===== src/rtl/control_sequencer.sv =====
// -----------------------------------------------------------------------------
// control_sequencer
//
// Hardwired control unit for the datapath. A single state register walks the
// T0..T6 timing states: T0-T2 perform the instruction fetch, T3 onward execute
// the instruction selected by the opcode field ir[31:27]. Every strobe is a
// pure combinational decode of the current state and the opcode, so strobes
// are valid for the whole cycle that the state is held.
//
// Ports
//   clock      in   system clock, all state updates on the rising edge
//   clear      in   synchronous active-high reset, overrides everything
//   run        in   start request, only looked at while IDLE
//   ir         in   instruction register contents (opcode in [31:27])
//   PCout .. LOin, PCin   out  datapath bus/register strobes
//   Gra/Grb/Grc out  register-field selects for the select/encode logic
//   Rin/Rout    out  general register load / drive strobes
//   alu_op      out  ALU function, only nonzero while Zin is high in execute
//   running     out  high in every state except IDLE and HALT
//   illegal     out  one-cycle pulse in T3 for an undefined opcode
// -----------------------------------------------------------------------------
module control_sequencer #(
    parameter int OPW  = 5,
    parameter int ALUW = 4
) (
    input  logic            clock,
    input  logic            clear,
    input  logic            run,
    input  logic [31:0]     ir,
    output logic            PCout,
    output logic            IncPC,
    output logic            MARin,
    output logic            Read,
    output logic            MDRin,
    output logic            MDRout,
    output logic            IRin,
    output logic            Yin,
    output logic            Zin,
    output logic            Zlowout,
    output logic            ZHighout,
    output logic            HIin,
    output logic            LOin,
    output logic            PCin,
    output logic            Gra,
    output logic            Grb,
    output logic            Grc,
    output logic            Rin,
    output logic            Rout,
    output logic [ALUW-1:0] alu_op,
    output logic            running,
    output logic            illegal
);

    typedef enum logic [3:0] {
        S_IDLE = 4'd0,
        S_T0   = 4'd1,
        S_T1   = 4'd2,
        S_T2   = 4'd3,
        S_T3   = 4'd4,
        S_T4   = 4'd5,
        S_T5   = 4'd6,
        S_T6   = 4'd7,
        S_HALT = 4'd8
    } state_t;

    localparam logic [OPW-1:0] OP_ROL  = OPW'(5'b01000);
    localparam logic [OPW-1:0] OP_MUL  = OPW'(5'b01001);
    localparam logic [OPW-1:0] OP_DIV  = OPW'(5'b01010);
    localparam logic [OPW-1:0] OP_NEG  = OPW'(5'b01011);
    localparam logic [OPW-1:0] OP_NOT  = OPW'(5'b01100);
    localparam logic [OPW-1:0] OP_NOP  = OPW'(5'b11010);
    localparam logic [OPW-1:0] OP_HALT = OPW'(5'b11011);

    state_t          r_state;
    state_t          w_state_next;
    logic [OPW-1:0]  w_opcode;
    logic            w_is_alu2;
    logic            w_is_muldiv;
    logic            w_is_unary;
    logic            w_is_nop;
    logic            w_is_halt;
    logic            w_is_illegal;
    logic            w_unused;

    assign w_opcode = ir[31 -: OPW];

    // Operand and immediate fields are consumed by the select/encode logic,
    // not by the sequencer.
    assign w_unused = ^ir[31-OPW:0];

    // Instruction classes; anything not covered is treated as illegal.
    assign w_is_alu2    = (w_opcode <= OP_ROL);
    assign w_is_muldiv  = (w_opcode == OP_MUL) || (w_opcode == OP_DIV);
    assign w_is_unary   = (w_opcode == OP_NEG) || (w_opcode == OP_NOT);
    assign w_is_nop     = (w_opcode == OP_NOP);
    assign w_is_halt    = (w_opcode == OP_HALT);
    assign w_is_illegal = !(w_is_alu2 || w_is_muldiv || w_is_unary ||
                            w_is_nop || w_is_halt);

    // -------------------------------------------------------------------------
    // Next-state logic. States an opcode does not use fall straight back to
    // T0, so a changed ir in the middle of execute can never strand the FSM.
    // -------------------------------------------------------------------------
    always_comb begin
        w_state_next = S_IDLE;
        case (r_state)
            S_IDLE: w_state_next = run ? S_T0 : S_IDLE;
            S_T0:   w_state_next = S_T1;
            S_T1:   w_state_next = S_T2;
            S_T2:   w_state_next = S_T3;
            S_T3: begin
                if (w_is_halt)
                    w_state_next = S_HALT;
                else if (w_is_alu2 || w_is_muldiv || w_is_unary)
                    w_state_next = S_T4;
                else
                    w_state_next = S_T0;
            end
            S_T4:   w_state_next = (w_is_alu2 || w_is_muldiv) ? S_T5 : S_T0;
            S_T5:   w_state_next = w_is_muldiv ? S_T6 : S_T0;
            S_T6:   w_state_next = S_T0;
            S_HALT: w_state_next = S_HALT;
            default: w_state_next = S_IDLE;
        endcase
    end

    always_ff @(posedge clock) begin
        if (clear) begin
            r_state <= S_IDLE;
        end else begin
            r_state <= w_state_next;
        end
    end

    // -------------------------------------------------------------------------
    // Strobe decode. alu_op is only presented alongside Zin in execute states;
    // the T0 Zin (PC increment) leaves it at zero.
    // -------------------------------------------------------------------------
    always_comb begin
        PCout    = 1'b0;
        IncPC    = 1'b0;
        MARin    = 1'b0;
        Read     = 1'b0;
        MDRin    = 1'b0;
        MDRout   = 1'b0;
        IRin     = 1'b0;
        Yin      = 1'b0;
        Zin      = 1'b0;
        Zlowout  = 1'b0;
        ZHighout = 1'b0;
        HIin     = 1'b0;
        LOin     = 1'b0;
        PCin     = 1'b0;
        Gra      = 1'b0;
        Grb      = 1'b0;
        Grc      = 1'b0;
        Rin      = 1'b0;
        Rout     = 1'b0;
        alu_op   = '0;
        running  = 1'b0;
        illegal  = 1'b0;
        case (r_state)
            S_T0: begin
                running = 1'b1;
                PCout   = 1'b1;
                IncPC   = 1'b1;
                Zin     = 1'b1;
                MARin   = 1'b1;
            end
            S_T1: begin
                running = 1'b1;
                Zlowout = 1'b1;
                PCin    = 1'b1;
                Read    = 1'b1;
                MDRin   = 1'b1;
            end
            S_T2: begin
                running = 1'b1;
                MDRout  = 1'b1;
                IRin    = 1'b1;
            end
            S_T3: begin
                running = 1'b1;
                if (w_is_alu2 || w_is_muldiv) begin
                    Grb  = 1'b1;
                    Rout = 1'b1;
                    Yin  = 1'b1;
                end else if (w_is_unary) begin
                    Grb    = 1'b1;
                    Rout   = 1'b1;
                    Zin    = 1'b1;
                    alu_op = w_opcode[ALUW-1:0];
                end else if (w_is_illegal) begin
                    illegal = 1'b1;
                end
            end
            S_T4: begin
                running = 1'b1;
                if (w_is_alu2 || w_is_muldiv) begin
                    Grc    = 1'b1;
                    Rout   = 1'b1;
                    Zin    = 1'b1;
                    alu_op = w_opcode[ALUW-1:0];
                end else if (w_is_unary) begin
                    Zlowout = 1'b1;
                    Gra     = 1'b1;
                    Rin     = 1'b1;
                end
            end
            S_T5: begin
                running = 1'b1;
                if (w_is_alu2) begin
                    Zlowout = 1'b1;
                    Gra     = 1'b1;
                    Rin     = 1'b1;
                end else if (w_is_muldiv) begin
                    Zlowout = 1'b1;
                    LOin    = 1'b1;
                end
            end
            S_T6: begin
                running = 1'b1;
                if (w_is_muldiv) begin
                    ZHighout = 1'b1;
                    HIin     = 1'b1;
                end
            end
            default: begin
                // IDLE, HALT and unreachable encodings drive nothing.
            end
        endcase
    end

endmodule


===== config.mk =====
export PLATFORM = asap7
export DESIGN_NAME = control_sequencer
export DESIGN_NICKNAME = d
export VERILOG_FILES = /design/src/rtl/control_sequencer.sv
export SDC_FILE = /design/constraint.sdc
export NUM_CORES = 1
export LEC_CHECK = 0
export ABC_AREA = 1
export BUFFER_PORTS_ARGS = -buffer_cell BUFx2_ASAP7_75t_R
export CAP_MARGIN = 20
export CORE_MARGIN = 1
export CORE_UTILIZATION = 39
export CORNER = BC
export DETAILED_ROUTE_END_ITERATION = 10
export PLACE_DENSITY = 0.78
export SYNTH_ARGS = -nofsm -noshare
export SYNTH_HDL_FRONTEND = slang
export SYNTH_SLANG_ARGS = --single-unit

===== constraint.sdc =====
# times in ps, capacitances in fF
create_clock -name clock -period 180 [get_ports clock]
set_input_delay 0 -clock clock [delete_from_list [all_inputs] [get_ports clock]]
set_output_delay 0 -clock clock [all_outputs]
set_load 2 [all_outputs]

== Word level (Yosys, flattened, before mapping) ==
Cells that the tools add are included.

* RAM bits: 0
* Input port bits: 35
* Bits in latches: 0
* Register bits after elaboration: 4
* Word-level logic and storage cells: 59
* Memories: 0
* Memory bits (read-only): 0

* $mul: 0
* Equal/unequal tests: 14
* Divide/modulo/power cells: 0
* Shifts and indexed selects: 0
* $lt $le $gt $ge: 1
* Bitwise gates (word level): 0
* Multiplexer cells: 35
* Reductions and logical operators: 8
* Add/subtract/negate cells: 0

{| class="wikitable"
|+ Operator list
! operator !! number
|-
| 4-bit case mux with 9 select lines || 1
|-
| 1-bit 2-to-1 mux || 22
|-
| 5-bit by 4-bit == test with 1-bit output, second input constant || 4
|-
| 4-bit by 3-bit == test with 1-bit output, second input constant || 4
|-
| 4-bit 2-to-1 mux || 4
|-
| 5-bit == test, second input constant || 2
|-
| 3-bit 2-to-1 mux || 3
|-
| 4-bit by 2-bit == test with 1-bit output, second input constant || 2
|-
| 4-bit case mux with 2 select lines || 1
|-
| 7-bit OR reduction || 1
|-
| 1-bit logical OR || 6
|-
| 1-bit case mux with 3 select lines || 2
|-
| 5-bit by 4-bit <= comparator with 1-bit output, second input constant || 1
|-
| 4-bit by 1-bit == test with 1-bit output, second input constant || 1
|-
| 4-bit == test, second input constant || 1
|-
| 4-bit zero test || 1
|-
| 1-bit case mux with 2 select lines || 2
|}

== Depth between registers and ports, before layout ==
Gate-level depths: netlist of run 1.

* Word-level depth: 10
* Depth in mapped cells: 7
* Depth with buffers taken out: 7

== Worst setup path before layout of run 1 ==
OpenSTA, ideal clock, no wires.

* Path type: register -> output
* Start: register r_state[3]
* End: output alu_op[0]
* Path slack: 25.1 ps
* Arrival time: 154.9 ps
* Required time: 180.0 ps
* Stages on the path, launching flop included: 8
* Cell sequence: DFFHQNx1 INVx3 NOR2x1 NAND2x1 AOI21x1 INVx3 NAND2x2 AND2x2

* Longest elaborated chain between the ends: 2

{| class="wikitable"
|+ Ends and longest elaborated chain
! what !! line !! source
|-
| start: declaration || 74 || <nowiki>state_t r_state;</nowiki>
|-
| start signal: assignment || 131 || <nowiki>r_state <= w_state_next;</nowiki>
|-
| 4-bit by 3-bit == test with 1-bit output || 162 || <nowiki>case (r_state)</nowiki>
|-
| 4-bit case mux with 2 select lines * || 162 ||
|-
| end: declaration || 49 || <nowiki>output logic [ALUW-1:0] alu_op,</nowiki>
|}

Mark *: on every way between the ends. The rest lies on a longest branch, timed or not.

== Worst setup path after layout of run 1 ==
* Start: register r_state[3]
* End: output Zlowout

* Longest elaborated chain between the ends: 2

{| class="wikitable"
|+ Ends and longest elaborated chain
! what !! line !! source
|-
| 4-bit by 3-bit == test with 1-bit output or 4-bit by 2-bit == test with 1-bit output (tied branches) || 162 ||
|-
| 1-bit case mux with 3 select lines * || 162 ||
|-
| end: declaration || 39 || <nowiki>output logic Zlowout,</nowiki>
|}

Marks and branches as above.

==> results of run 1 <==
==> cells in the mapped netlist (all sizes together) <==
| cell type | instances | area [µm²] |
|---|---|---|
| NAND2 | 13 | 1.254 |
| OR2 | 2 | 0.2041 |
| NOR2 | 12 | 1.050 |
| DFFHQN | 4 | 1.166 |
| OAI21 | 2 | 0.2333 |
| OR5 | 1 | 0.1166 |
| AO21 | 1 | 0.08748 |
| AOI22 | 1 | 0.1458 |
| BUF | 8 | 0.5978 |
| XOR2 | 1 | 0.1604 |
| AND2 | 14 | 1.225 |
| AND3 | 2 | 0.1750 |
| AOI21 | 8 | 0.9331 |
| NOR3 | 2 | 0.3208 |
| INV | 12 | 0.5978 |
| NAND3 | 2 | 0.3208 |
==> how the worst max path moves through the flow <==
stage / end / from / slack [ps]
5_1_grt: alu_op[2] / r_state[1] / 0.2
4_1_cts: Zlowout / r_state[3] / 0.7
3_5_place_dp: Zin / r_state[0] / 18
2_1_floorplan: alu_op[0] / r_state[3] / 25
6_report: Zlowout / r_state[3] / 5
3_3_place_gp: Zin / r_state[0] / 19
==> final cells by class <==
cell class,count,area share
multi-input cells,61,0.5293
inverters,12,0.04930
clock buffers,3,0.01761
well taps,34,0.07981
flip-flops and latches,4,0.09390
repair buffers,38,0.2300
==> layer usage <==
metal	part of all wire	track usage	vias up
M7	0	0	-
M6	0	0	0
M5	0.044	0.01592	0
M4	0.15	0.03304	12
M3	0.47	0.1114	49
M2	0.33	0.09326	361
M1	-	-	323
==> cells in the final DEF, fill, tap and decap left out, types with 4 or more instances in the layout <==
cell type             netlist  routed
AOI21x1_ASAP7_75t_R         8       8
NOR2x1_ASAP7_75t_R         12      10
AND2x2_ASAP7_75t_R         14      13
BUFx3_ASAP7_75t_R           1       6
INVx1_ASAP7_75t_R           9       8
BUFx2_ASAP7_75t_R           7      35
NAND2x2_ASAP7_75t_R         2       5
DFFHQNx1_ASAP7_75t_R        4       4
NAND2x1_ASAP7_75t_R        11       8
==> kinds of logic (layout without fill, tap and decap cells) <==
group,after synthesis,after routing,synth area share
flip-flops,4,4,0.1358
AO/OA/AOI/OAI,12,12,0.1630
XOR/XNOR,1,1,0.01868
AND/OR/NAND/NOR,48,48,0.5433
buffers and inverters,20,53,0.1392
==> tightest hold or removal path: stages <==
cell                 delay [ps]
BUFx2_ASAP7_75t_R            10
AO21x1_ASAP7_75t_R           18
AOI21x1_ASAP7_75t_R           8
==> metrics by stage <==
step	cell area [µm²]	power, mW	setup slack, ps
2_1_floorplan	8.588	0.1002	25.06
3_3_place_gp	11.40	0.1172	18.79
3_5_place_dp	11.40	0.1181	17.53
4_1_cts	12.04	0.1554	0.6752
5_1_grt	12.42	0.1646	0.1673
6_report	12.42	0.1587	5.030
==> power by group <==
| group | internal, mW | total (mW) | leakage (nW) | switching [mW] |
|---|---|---|---|---|
| combinational | 0.0372 | 0.0825 | 8.08 | 0.0453 |
| sequential | 0.0383 | 0.0407 | 0.653 | 0.00246 |
| clock | 0.0219 | 0.0354 | 0.130 | 0.0135 |
| total | 0.0975 | 0.159 | 8.87 | 0.0613 |
==> what timing repair did <==
action,CTS,global route
pin swaps,2,2
setup buffers,4,1
endpoints found under the setup margin,5,6
resized for setup,2,5
==> impl_metrics.prom, run 1 <==
# TYPE chip_impl_metric gauge
chip_impl_info{name="outcome",value="completed"} 1
chip_impl_metric{name="detailedRoute.firstPassIterationCount",unit=""} 2
chip_impl_metric{name="synth.lib_cells_used.distinct",unit=""} 21
chip_impl_info{name="top_delay_family_on_crit_path",value="simple AND/OR/NAND/NOR gates"} 1
chip_impl_metric{name="r2r_setup_slack",unit="ps"} 32
chip_impl_metric{name="final.setup_skew",unit="ps"} 1.317
chip_impl_info{name="hold_path_end",value="r_state[2]"} 1
chip_impl_metric{name="diodes",unit=""} 0
chip_impl_metric{name="std_cell_rows",unit=""} 17
chip_impl_info{name="ctsRootBufferMaster",value="BUFx2_ASAP7_75t_R"} 1
chip_impl_metric{name="dp_hpwl",unit="µm"} 157.7
chip_impl_metric{name="filler_cell_count",unit=""} 129
chip_impl_metric{name="cts-hold-fix-buffers",unit=""} 0
chip_impl_metric{name="ys.warnings.count",unit=""} 1
chip_impl_metric{name="finish.cell_count_without_fillers",unit=""} 152
chip_impl_metric{name="grt_overflow_total",unit=""} 0
chip_impl_metric{name="start_util",unit=""} 0.4029
chip_impl_metric{name="grt_pass1_vias",unit=""} 783
chip_impl_metric{name="m3_wl_post_dr",unit="µm"} 85
chip_impl_metric{name="critPathMaxFanout",unit=""} 4
chip_impl_metric{name="largest_reg_flops",unit=""} 4
chip_impl_info{name="cp-start-kind",value="flip-flop"} 1
chip_impl_info{name="min-delay-path-class",value="input port to flip-flop"} 1
chip_impl_metric{name="period_needed",unit="ps"} 175.0
chip_impl_metric{name="slowest_stage_delay_on_critical_path",unit="ps"} 43
chip_impl_metric{name="grt_first_pass_wirelength",unit="µm"} 306
chip_impl_metric{name="drt_wl_total",unit="µm"} 182
chip_impl_info{name="timing.critical_path.to_type",value="output port"} 1
chip_impl_metric{name="crit_cells",unit=""} 7
chip_impl_metric{name="initial_detailed_routing_violation_count",unit=""} 8
chip_impl_metric{name="cts_max_path_buffers",unit=""} 2
chip_impl_info{name="critical_path.most_common_cell",value="BUFx3_ASAP7_75t_R"} 1
chip_impl_metric{name="buffer_ports.inserted",unit=""} 32
chip_impl_metric{name="syn-num-nets",unit=""} 120
chip_impl_metric{name="synth-seq-area-share",unit=""} 0.1358
chip_impl_metric{name="via_per_inst",unit=""} 4.901
chip_impl_metric{name="clkTransAtPathRegs",unit="ps"} 8
chip_impl_metric{name="design.portCount",unit=""} 60
chip_impl_metric{name="synthesis.area_per_instance",unit="µm²"} 0.1010
chip_impl_metric{name="post_route_worst_hold_slack",unit="ps"} 1.271
chip_impl_metric{name="grt_usage",unit=""} 0.05203
chip_impl_metric{name="cts_made_buffers",unit=""} 3
chip_impl_metric{name="core_area",unit="µm²"} 21.32
chip_impl_metric{name="worstMarginPinSlew",unit="ps"} 40.06
chip_impl_metric{name="power.ir.vdd_worst",unit="V"} 0.006505
chip_impl_info{name="registers.top_by_ff_count",value="r_state"} 1
chip_impl_metric{name="worst_skew_pair.late_latency",unit="ps"} 25
chip_impl_metric{name="htree_levels",unit=""} 1
chip_impl_metric{name="cp_data_arrival_time",unit="ps"} 175
chip_impl_metric{name="placed_cells",unit=""} 144
chip_impl_info{name="reg2reg_to",value="r_state[1]"} 1
chip_impl_info{name="timing.setup.critical_path_class",value="flip-flop to output port"} 1
chip_impl_metric{name="tightest_slew_margin_relative_to_the_limit",unit=""} 0.8748
chip_impl_metric{name="synth-seq-cells",unit=""} 4
chip_impl_metric{name="register_area",unit="µm²"} 1.166
chip_impl_info{name="layout_top_registers",value="r_state x4"} 1
chip_impl_metric{name="fp.dieH",unit="µm"} 6.692
chip_impl_info{name="min-delay-start",value="clear"} 1
chip_impl_metric{name="synthToLayoutAreaGrowth",unit="%"} 44.65
chip_impl_metric{name="layout-drive-gt1-share",unit=""} 0.5847
chip_impl_metric{name="grt_max_degree",unit=""} 7
chip_impl_metric{name="multi_input_area",unit="µm²"} 6.576
chip_impl_metric{name="path_buf_inv",unit=""} 3
chip_impl_metric{name="power_per_cell_area",unit="nW/µm²"} 12780
chip_impl_metric{name="total_number_of_clock_tree_sinks",unit=""} 4
chip_impl_info{name="crit-reg2reg-launch",value="r_state[3]"} 1
chip_impl_metric{name="avgRoutedWirePerCell",unit="µm"} 1.197
chip_impl_metric{name="hold_depth",unit=""} 3
chip_impl_metric{name="final_hold_viol_count",unit=""} 0
chip_impl_metric{name="netlist_instances",unit=""} 85
chip_impl_metric{name="power_leakage",unit="nW"} 8.866
chip_impl_info{name="clock_tree_from_tritoncts",value="done"} 1
chip_impl_metric{name="fmax",unit="MHz"} 5715
chip_impl_metric{name="drcViolationCount",unit=""} 0
chip_impl_metric{name="amount_of_wire_on_m4_after_detailed_routing",unit="µm"} 28
chip_impl_metric{name="setup_viol_count_final",unit=""} 0
chip_impl_metric{name="reg2regPathDepth",unit=""} 6
chip_impl_metric{name="fin_crit_sh",unit=""} 0.9721
chip_impl_metric{name="finalWeightedCongestion",unit=""} 0.4982
chip_impl_info{name="unrepaired_setup_endpoints_after_global_routing",value="no"} 1
chip_impl_metric{name="die_footprint",unit="µm²"} 44.78
chip_impl_metric{name="drt-m2-wl",unit="µm"} 60
chip_impl_info{name="worst_path_cell_trace",value="BUFx3, BUFx3, AND2x2, AND2x4, NOR2x2, NAND2x1, BUFx2"} 1
chip_impl_metric{name="synth_area",unit="µm²"} 8.588
chip_impl_metric{name="finalMaxSlewViolations",unit=""} 0
chip_impl_metric{name="maxCapViolCount",unit=""} 0
chip_impl_metric{name="worst_ep_required_time",unit="ps"} 180
chip_impl_metric{name="setup-tns-final",unit="ps"} 0
chip_impl_metric{name="final_core_util",unit=""} 0.5828
chip_impl_metric{name="die_width",unit="µm"} 6.692
chip_impl_info{name="critPathSlowestCell",value="DFFHQNx1_ASAP7_75t_R"} 1
chip_impl_metric{name="nets",unit=""} 155
chip_impl_metric{name="antenna_left",unit=""} 0
chip_impl_metric{name="dr_total_vias",unit=""} 745
No activity file was read; power rests on OpenSTA's default activity.
==> run 2: changes to the inputs <==
--- a/constraint.sdc
+++ b/constraint.sdc
@@ -3,3 +3,3 @@
 set_input_delay 0 -clock clock [delete_from_list [all_inputs] [get_ports clock]]
 set_output_delay 0 -clock clock [all_outputs]
-set_load 2 [all_outputs]
+set_load 10 [all_outputs]
==> run 2 against run 1 <==
  * The flow now finishes with violations (negative setup slack)
  * Total power up 36%
  * Highest routed layer unchanged
  * Final cell count up 1.3%
  * Largest power group unchanged
  * Routed wire length up 2.2%
  * Sequential power about the same
  * Largest cell class unchanged
==> impl_metrics.prom, run 2 (synthesis gave the netlist of run 1 again) <==
# TYPE chip_impl_metric gauge
chip_impl_info{name="outcome",value="complete, but fails checks"} 1
chip_impl_info{name="violated_checks",value="negative setup slack"} 1
chip_impl_metric{name="tightest_slew_margin_relative_to_the_limit",unit=""} 0.8797
chip_impl_metric{name="design.portCount",unit=""} 60
chip_impl_metric{name="dr_total_vias",unit=""} 756
chip_impl_metric{name="start_util",unit=""} 0.4029
chip_impl_metric{name="grt_overflow_total",unit=""} 0
chip_impl_metric{name="cts_made_buffers",unit=""} 3
chip_impl_metric{name="cts_max_path_buffers",unit=""} 2
chip_impl_metric{name="avgRoutedWirePerCell",unit="µm"} 1.208
chip_impl_metric{name="power.internal",unit="mW"} 0.1134
chip_impl_info{name="ctsRootBufferMaster",value="BUFx2_ASAP7_75t_R"} 1
chip_impl_metric{name="die_footprint",unit="µm²"} 44.78
chip_impl_metric{name="final_core_util",unit=""} 0.6443
chip_impl_metric{name="critPathMaxFanout",unit=""} 5
chip_impl_metric{name="clkTransAtPathRegs",unit="ps"} 9
chip_impl_metric{name="grt_max_degree",unit=""} 7
chip_impl_metric{name="share_seq_of_total_power",unit=""} 0.189
chip_impl_metric{name="final.setup_skew",unit="ps"} 0.8246
chip_impl_info{name="unrepaired_setup_endpoints_after_global_routing",value="yes"} 1
chip_impl_metric{name="largest_reg_flops",unit=""} 4
chip_impl_metric{name="initial_detailed_routing_violation_count",unit=""} 6
chip_impl_metric{name="power_leakage",unit="nW"} 10.99
chip_impl_info{name="timing.setup.critical_path_class",value="flip-flop to output port"} 1
chip_impl_metric{name="via_per_inst",unit=""} 4.909
chip_impl_metric{name="worst_skew_pair.late_latency",unit="ps"} 26
chip_impl_metric{name="fin_crit_sh",unit=""} 1.004
chip_impl_metric{name="p_clk_frac",unit=""} 0.208
chip_impl_metric{name="detailedRoute.firstPassIterationCount",unit=""} 2
chip_impl_metric{name="worst_ep_required_time",unit="ps"} 180
chip_impl_info{name="min-delay-path-class",value="input port to flip-flop"} 1
chip_impl_metric{name="power.switching_fraction",unit=""} 0.4763
chip_impl_metric{name="power.ir.vdd_worst",unit="V"} 0.005994
chip_impl_metric{name="drt_wl_total",unit="µm"} 186
chip_impl_metric{name="antenna_left",unit=""} 0
chip_impl_metric{name="finalWeightedCongestion",unit=""} 0.5015
chip_impl_metric{name="power_per_cell_area",unit="nW/µm²"} 15760
chip_impl_metric{name="total_number_of_clock_tree_sinks",unit=""} 4
chip_impl_metric{name="grt_usage",unit=""} 0.05304
chip_impl_metric{name="diodes",unit=""} 0
chip_impl_info{name="timing.critical_path.to_type",value="output port"} 1
chip_impl_metric{name="final_hold_viol_count",unit=""} 0
chip_impl_metric{name="nets",unit=""} 156
chip_impl_metric{name="htree_levels",unit=""} 1
chip_impl_metric{name="fmax",unit="MHz"} 5533
chip_impl_metric{name="grt_pass1_vias",unit=""} 736
chip_impl_metric{name="synthToLayoutAreaGrowth",unit="%"} 59.93
chip_impl_metric{name="combPwrFrac",unit=""} 0.603
chip_impl_info{name="clock_tree_from_tritoncts",value="done"} 1
chip_impl_info{name="layout_top_registers",value="r_state x4"} 1
chip_impl_info{name="cp-start-kind",value="flip-flop"} 1
chip_impl_metric{name="fp.dieH",unit="µm"} 6.692
chip_impl_metric{name="std_cell_rows",unit=""} 17
chip_impl_metric{name="period_needed",unit="ps"} 180.7
chip_impl_metric{name="setup_ws",unit="ps"} -0.7246
chip_impl_info{name="registers.top_by_ff_count",value="r_state"} 1
chip_impl_metric{name="core_area",unit="µm²"} 21.32
chip_impl_metric{name="grt_first_pass_wirelength",unit="µm"} 296
chip_impl_metric{name="layout-drive-gt1-share",unit=""} 0.5833
chip_impl_metric{name="finalMaxSlewViolations",unit=""} 0
chip_impl_info{name="mostFrequentLayoutCell",value="BUFx2_ASAP7_75t_R"} 1
chip_impl_metric{name="placed_cells",unit=""} 146
chip_impl_metric{name="setup_viol_count_final",unit=""} 1
chip_impl_metric{name="worstMarginPinSlew",unit="ps"} 38.51
chip_impl_metric{name="buffer_ports.inserted",unit=""} 32
chip_impl_metric{name="power_switching",unit="mW"} 0.1031
chip_impl_metric{name="drcViolationCount",unit=""} 0
chip_impl_metric{name="finish.cell_count_without_fillers",unit=""} 154
chip_impl_metric{name="dp_hpwl",unit="µm"} 156.4
chip_impl_metric{name="cp_data_arrival_time",unit="ps"} 181
chip_impl_metric{name="cts-hold-fix-buffers",unit=""} 0
chip_impl_metric{name="maxCapViolCount",unit=""} 0
chip_impl_metric{name="die_width",unit="µm"} 6.692
chip_impl_info{name="final_cell_mix",value="28 x BUFx2_ASAP7_75t_R, 11 x NOR2x1_ASAP7_75t_R, 10 x AND2x2_ASAP7_75t_R"} 1
-- run 2: power by group through the flow --
stage	Sequential (mW)	Clock [mW]	Combinational [mW]
2_1_floorplan	0.0418	0	0.100
3_3_place_gp	0.0420	0	0.118
3_5_place_dp	0.0421	0	0.118
4_1_cts	0.0411	0.0453	0.127
5_1_grt	0.0411	0.0467	0.134
6_report	0.0410	0.0450	0.131
-- run 2: path summary, 6_finish.rpt --
path	from	endpoint	slack (ps)	cells past startpoint
worst max-delay path	r_state[3]	Zin	-0.7	8
worst min-delay path	clear	r_state[0]	0.5	3
worst max register to register	r_state[0]	r_state[2]	30	7
worst min register to register	r_state[3]	r_state[3]	57	2
-- run 2: layout make-up --
cell class	instances	area (µm²)
inverter	12	0.6124
sequential	4	1.181
clock buffer	4	0.2916
timing repair buffer	39	3.937
fill	116	7.582
tap	34	0.9914
multi-input combinational	61	6.721
-- run 2: per-layer routing --
metal	up-vias	global-route usage	wire length, µm
M1	326	-	-
M2	370	0.08722	61
M3	45	0.1077	90
M4	15	0.04082	25
M5	0	0.02587	10
M6	0	0	0
M7	-	0	0
-- run 2: timing repair --
item,in CTS,in global routing
pin swaps,7,6
setup buffers,1,3
gates resized for setup,24,4
setup endpoints to repair,8,9
-- run 2: through the flow --
step / setup WS, ps / hold slack [ps] / TNS, ps / cell area (µm²) / total power, mW
2_1_floorplan: -0.6109 / 13.27 / -0.6109 / 9.040 / 0.1418
3_3_place_gp: 14.43 / 28.31 / 0 / 12.03 / 0.1595
3_5_place_dp: 14.12 / 29.03 / 0 / 12.03 / 0.1601
4_1_cts: -8.616 / 1.289 / -29.22 / 13.34 / 0.2132
5_1_grt: -6.428 / 1.576 / -23.18 / 13.73 / 0.2219
6_report: -0.7246 / 0.4799 / -0.7246 / 13.73 / 0.2165
-- run 2: critical path: stages, from the launching register on --
cell	delay, ps
DFFHQNx2_ASAP7_75t_R	45
INVx3_ASAP7_75t_R	9
NOR2x2_ASAP7_75t_R	15
NAND2x2_ASAP7_75t_R	14
AOI21x1_ASAP7_75t_R	12
INVx3_ASAP7_75t_R	10
NAND2x2_ASAP7_75t_R	12
OR2x6_ASAP7_75t_R	21
BUFx12f_ASAP7_75t_R	14
==> run 3: changes to the inputs <==
Settings changed: ABC_AREA 1 to unset, CORE_MARGIN 1 to unset, CORE_UTILIZATION 39 to 40.
==> run 3 against run 2 <==
  * The run now ends clean
  * Core utilization shrank 9.5 points
  * Worst hold slack better by 4.1 ps
  * Synthesized cell count is 3.5% lower
  * Sequential share of layout area is 1.4 points higher
  * Combinational power decreased by 28%
  * Final cell count is 7.8% lower
  * Non-clock buffer count decreased by 3
  * Total power shrank 21%
  * Largest cell class unchanged
  * Largest power group unchanged
==> impl_metrics.prom, run 3 <==
# TYPE chip_impl_metric gauge
chip_impl_info{name="crit-reg2reg-launch",value="r_state[0]"} 1
chip_impl_metric{name="ys.warnings.count",unit=""} 1
chip_impl_metric{name="cp_data_arrival_time",unit="ps"} 179
chip_impl_metric{name="path_buf_inv",unit=""} 1
chip_impl_info{name="outcome",value="completed"} 1
chip_impl_metric{name="die_footprint",unit="µm²"} 46.02
chip_impl_metric{name="syn-num-nets",unit=""} 117
chip_impl_info{name="reg2reg_to",value="r_state[3]"} 1
chip_impl_metric{name="synth_area",unit="µm²"} 9.156
chip_impl_metric{name="worst_skew_pair.late_latency",unit="ps"} 26
chip_impl_info{name="top_count_cell_post_synth",value="OA21x2_ASAP7_75t_R"} 1
chip_impl_metric{name="final.setup_skew",unit="ps"} 1.070
chip_impl_metric{name="synthToLayoutAreaGrowth",unit="%"} 30.90
chip_impl_info{name="min-delay-start",value="ir[31]"} 1
chip_impl_metric{name="initial_detailed_routing_violation_count",unit=""} 5
chip_impl_info{name="commonest_cells_in_the_netlist",value="10 x OA21x2_ASAP7_75t_R, 9 x AND3x1_ASAP7_75t_R, 8 x AND2x2_ASAP7_75t_R"} 1
chip_impl_info{name="ctsRootBufferMaster",value="BUFx2_ASAP7_75t_R"} 1
chip_impl_metric{name="nets",unit=""} 145
chip_impl_info{name="timing.critical_path.to_type",value="output port"} 1
chip_impl_metric{name="start_util",unit=""} 0.4198
chip_impl_info{name="cp-start-kind",value="flip-flop"} 1
chip_impl_metric{name="synthDominantCellAreaShare",unit=""} 0.1274
chip_impl_metric{name="finalWeightedCongestion",unit=""} 0.4869
chip_impl_metric{name="std_cell_rows",unit=""} 17
chip_impl_metric{name="maxCapViolCount",unit=""} 0
chip_impl_metric{name="fin_crit_sh",unit=""} 0.9929
chip_impl_metric{name="final_core_util",unit=""} 0.5495
chip_impl_metric{name="netlist_instances",unit=""} 82
chip_impl_metric{name="antenna_left",unit=""} 0
chip_impl_metric{name="largest_reg_flops",unit=""} 4
chip_impl_metric{name="drcViolationCount",unit=""} 0
chip_impl_metric{name="grt_usage",unit=""} 0.05777
chip_impl_info{name="globalRoute.busiestLayer",value="M2"} 1
chip_impl_info{name="mostFrequentLayoutCell",value="BUFx2_ASAP7_75t_R"} 1
chip_impl_metric{name="grt_max_degree",unit=""} 10
chip_impl_info{name="synth_ff_type",value="DFFHQNx1_ASAP7_75t_R"} 1
chip_impl_metric{name="tightest_slew_margin_relative_to_the_limit",unit=""} 0.8909
chip_impl_info{name="top_delay_family_on_crit_path",value="flip-flops"} 1
chip_impl_metric{name="detailedRoute.firstPassIterationCount",unit=""} 2
chip_impl_metric{name="worst_ep_required_time",unit="ps"} 180
chip_impl_info{name="registers.top_by_ff_count",value="r_state"} 1
chip_impl_metric{name="buffer_ports.inserted",unit=""} 32
chip_impl_metric{name="core_area",unit="µm²"} 21.81
chip_impl_metric{name="finalMaxSlewViolations",unit=""} 0
chip_impl_metric{name="routing_usage_on_m4",unit=""} 0.03080
chip_impl_metric{name="die_width",unit="µm"} 6.784
chip_impl_metric{name="final_hold_viol_count",unit=""} 0
chip_impl_metric{name="reg2regPathDepth",unit=""} 4
chip_impl_metric{name="total_number_of_clock_tree_sinks",unit=""} 4
chip_impl_metric{name="use_m3",unit=""} 0.09963
chip_impl_info{name="layout_top_registers",value="r_state x4"} 1
chip_impl_metric{name="grt_first_pass_wirelength",unit="µm"} 321
chip_impl_info{name="clock_tree_from_tritoncts",value="done"} 1
chip_impl_info{name="timing.setup.critical_path_class",value="flip-flop to output port"} 1
chip_impl_metric{name="worstMarginPinSlew",unit="ps"} 34.93
chip_impl_metric{name="fp.dieH",unit="µm"} 6.784
chip_impl_info{name="min-delay-path-class",value="input port to flip-flop"} 1
chip_impl_info{name="critPathSlowestCell",value="DFFHQNx2_ASAP7_75t_R"} 1
chip_impl_metric{name="fmax",unit="MHz"} 5595
chip_impl_metric{name="cts_made_buffers",unit=""} 3
chip_impl_metric{name="power_leakage",unit="nW"} 8.727
chip_impl_metric{name="power.ir.vdd_worst",unit="V"} 0.006338
chip_impl_metric{name="cts_max_path_buffers",unit=""} 2
chip_impl_metric{name="design.portCount",unit=""} 60
chip_impl_metric{name="period_needed",unit="ps"} 178.7
chip_impl_info{name="yosys.area.top_type",value="DFFHQNx1_ASAP7_75t_R"} 1
chip_impl_metric{name="grt_overflow_total",unit=""} 0
chip_impl_metric{name="htree_levels",unit=""} 1
chip_impl_metric{name="critPathMaxFanout",unit=""} 5
chip_impl_metric{name="via_per_inst",unit=""} 5.937
chip_impl_metric{name="synth.lib_cells_used.distinct",unit=""} 30
chip_impl_metric{name="clkTransAtPathRegs",unit="ps"} 8
chip_impl_metric{name="setup_viol_count_final",unit=""} 0
chip_impl_metric{name="layout-drive-gt1-share",unit=""} 0.7222
chip_impl_metric{name="power_after_layout",unit="mW"} 0.1709
chip_impl_metric{name="grt.m2_usage",unit=""} 0.1088
chip_impl_metric{name="avgRoutedWirePerCell",unit="µm"} 1.437
chip_impl_metric{name="dr_total_vias",unit=""} 843
chip_impl_metric{name="synth-seq-cells",unit=""} 4
chip_impl_metric{name="slowest_stage_delay_on_critical_path",unit="ps"} 50
chip_impl_metric{name="grt_pass1_vias",unit=""} 785
chip_impl_metric{name="synthesis.area_per_instance",unit="µm²"} 0.1117
chip_impl_info{name="unrepaired_setup_endpoints_after_global_routing",value="yes"} 1
chip_impl_metric{name="dp_hpwl",unit="µm"} 168.4
chip_impl_info{name="netlist_top_cells_area",value="DFFHQNx1_ASAP7_75t_R 13%, OA21x2_ASAP7_75t_R 11%, AND3x1_ASAP7_75t_R 8.6%"} 1
chip_impl_metric{name="cts-hold-fix-buffers",unit=""} 0
chip_impl_info{name="worst_path_cell_trace",value="AND4x1, OA211x2, OR3x2, BUFx3"} 1
chip_impl_metric{name="drt_wl_total",unit="µm"} 204
chip_impl_info{name="hold_path_end",value="r_state[0]"} 1
chip_impl_info{name="final_cell_mix",value="27 x BUFx2_ASAP7_75t_R, 10 x OA21x2_ASAP7_75t_R, 10 x BUFx3_ASAP7_75t_R"} 1
chip_impl_metric{name="post_route_worst_hold_slack",unit="ps"} 4.537
chip_impl_metric{name="synth-async-reset-ratio",unit=""} 0
chip_impl_metric{name="power_per_cell_area",unit="nW/µm²"} 14260
chip_impl_metric{name="hold_depth",unit=""} 3
chip_impl_metric{name="r2r_setup_slack",unit="ps"} 38
chip_impl_metric{name="diodes",unit=""} 0
chip_impl_metric{name="synth-seq-area-share",unit=""} 0.1274
## run 3: changes by cell type after synthesis, moves of 3 or more
cell                 before  now
AOI21x1_ASAP7_75t_R       8    0
BUFx6f_ASAP7_75t_R        0    4
OA211x2_ASAP7_75t_R       0    4
OA21x2_ASAP7_75t_R        0   10
AND2x2_ASAP7_75t_R       14    8
NAND2x1_ASAP7_75t_R      11    3
NOR2x1_ASAP7_75t_R       12    2
INVx1_ASAP7_75t_R         9    6
AND3x1_ASAP7_75t_R        2    9
## run 3: cell type report
cell class,instances,area (µm²)
Clock buffer,3,0.2187
Multi-Input combinational cell,58,6.371
Inverter,7,0.3499
Tap cell,34,0.9914
Timing Repair Buffer,36,2.858
Fill cell,131,9.827
Sequential cell,4,1.196
## run 3: cell families after synthesis
| group | share of synthesized area |
|---|---|
| AOI/OAI and AO/OA | 0.3201 |
| xor gates and xnor gates | 0.01911 |
| buffers and inverters | 0.1783 |
| DFF | 0.1274 |
| and+or+nand+nor | 0.3551 |
## run 3: worst max path at each step
stage / from / endpoint / cells past startpoint / slack, ps
final: r_state[0] / Zin / 4 / 1
after global routing: r_state[0] / Zin / 4 / -2
after CTS: r_state[0] / Zin / 4 / 0.5
after detailed placement: r_state[0] / alu_op[0] / 5 / 24
after global placement: r_state[0] / alu_op[0] / 5 / 24
after floorplan: r_state[1] / r_state[2] / 4 / 9
## run 3: routing by layer
metal / wire [µm] / vias up
M2: 70 / 437
M5: 21 / 0
M7: 0 / -
M3: 87 / 51
M4: 25 / 22
M1: - / 333
M6: 0 / 0
## run 3: what timing repair did
action / CTS / global route
gates resized for setup: 8 / 5
pin swaps: 0 / 1
endpoints found under the hold margin: 0 / 0
setup buffers: 0 / 1
endpoints found under the setup margin: 6 / 8
## run 3: stage by stage
step | cell area [µm²] | instances | setup TNS (ps) | worst slack, ps
3_5_place_dp | 11.46 | 138 | 0 | 23.61
5_1_grt | 11.98 | 142 | -4.478 | -2.476
2_1_floorplan | 9.171 | 82 | 0 | 8.783
4_1_cts | 11.80 | 141 | 0 | 0.4836
3_3_place_gp | 11.46 | 138 | 0 | 24.28
6_report | 11.98 | 142 | 0 | 1.279
## run 3: report_power, final
group | switching (mW) | internal (mW)
clock network | 0.0141 | 0.0219
registers | 0.00352 | 0.0375
logic | 0.0605 | 0.0333
total | 0.0781 | 0.0928
## run 3: tightest hold or removal path: cells and delay by family
family | cells | cell delay [ps]
buffers and inverters | 1 | 14
AO/OA/AOI/OAI | 1 | 18
AND/OR/NAND/NOR | 1 | 7
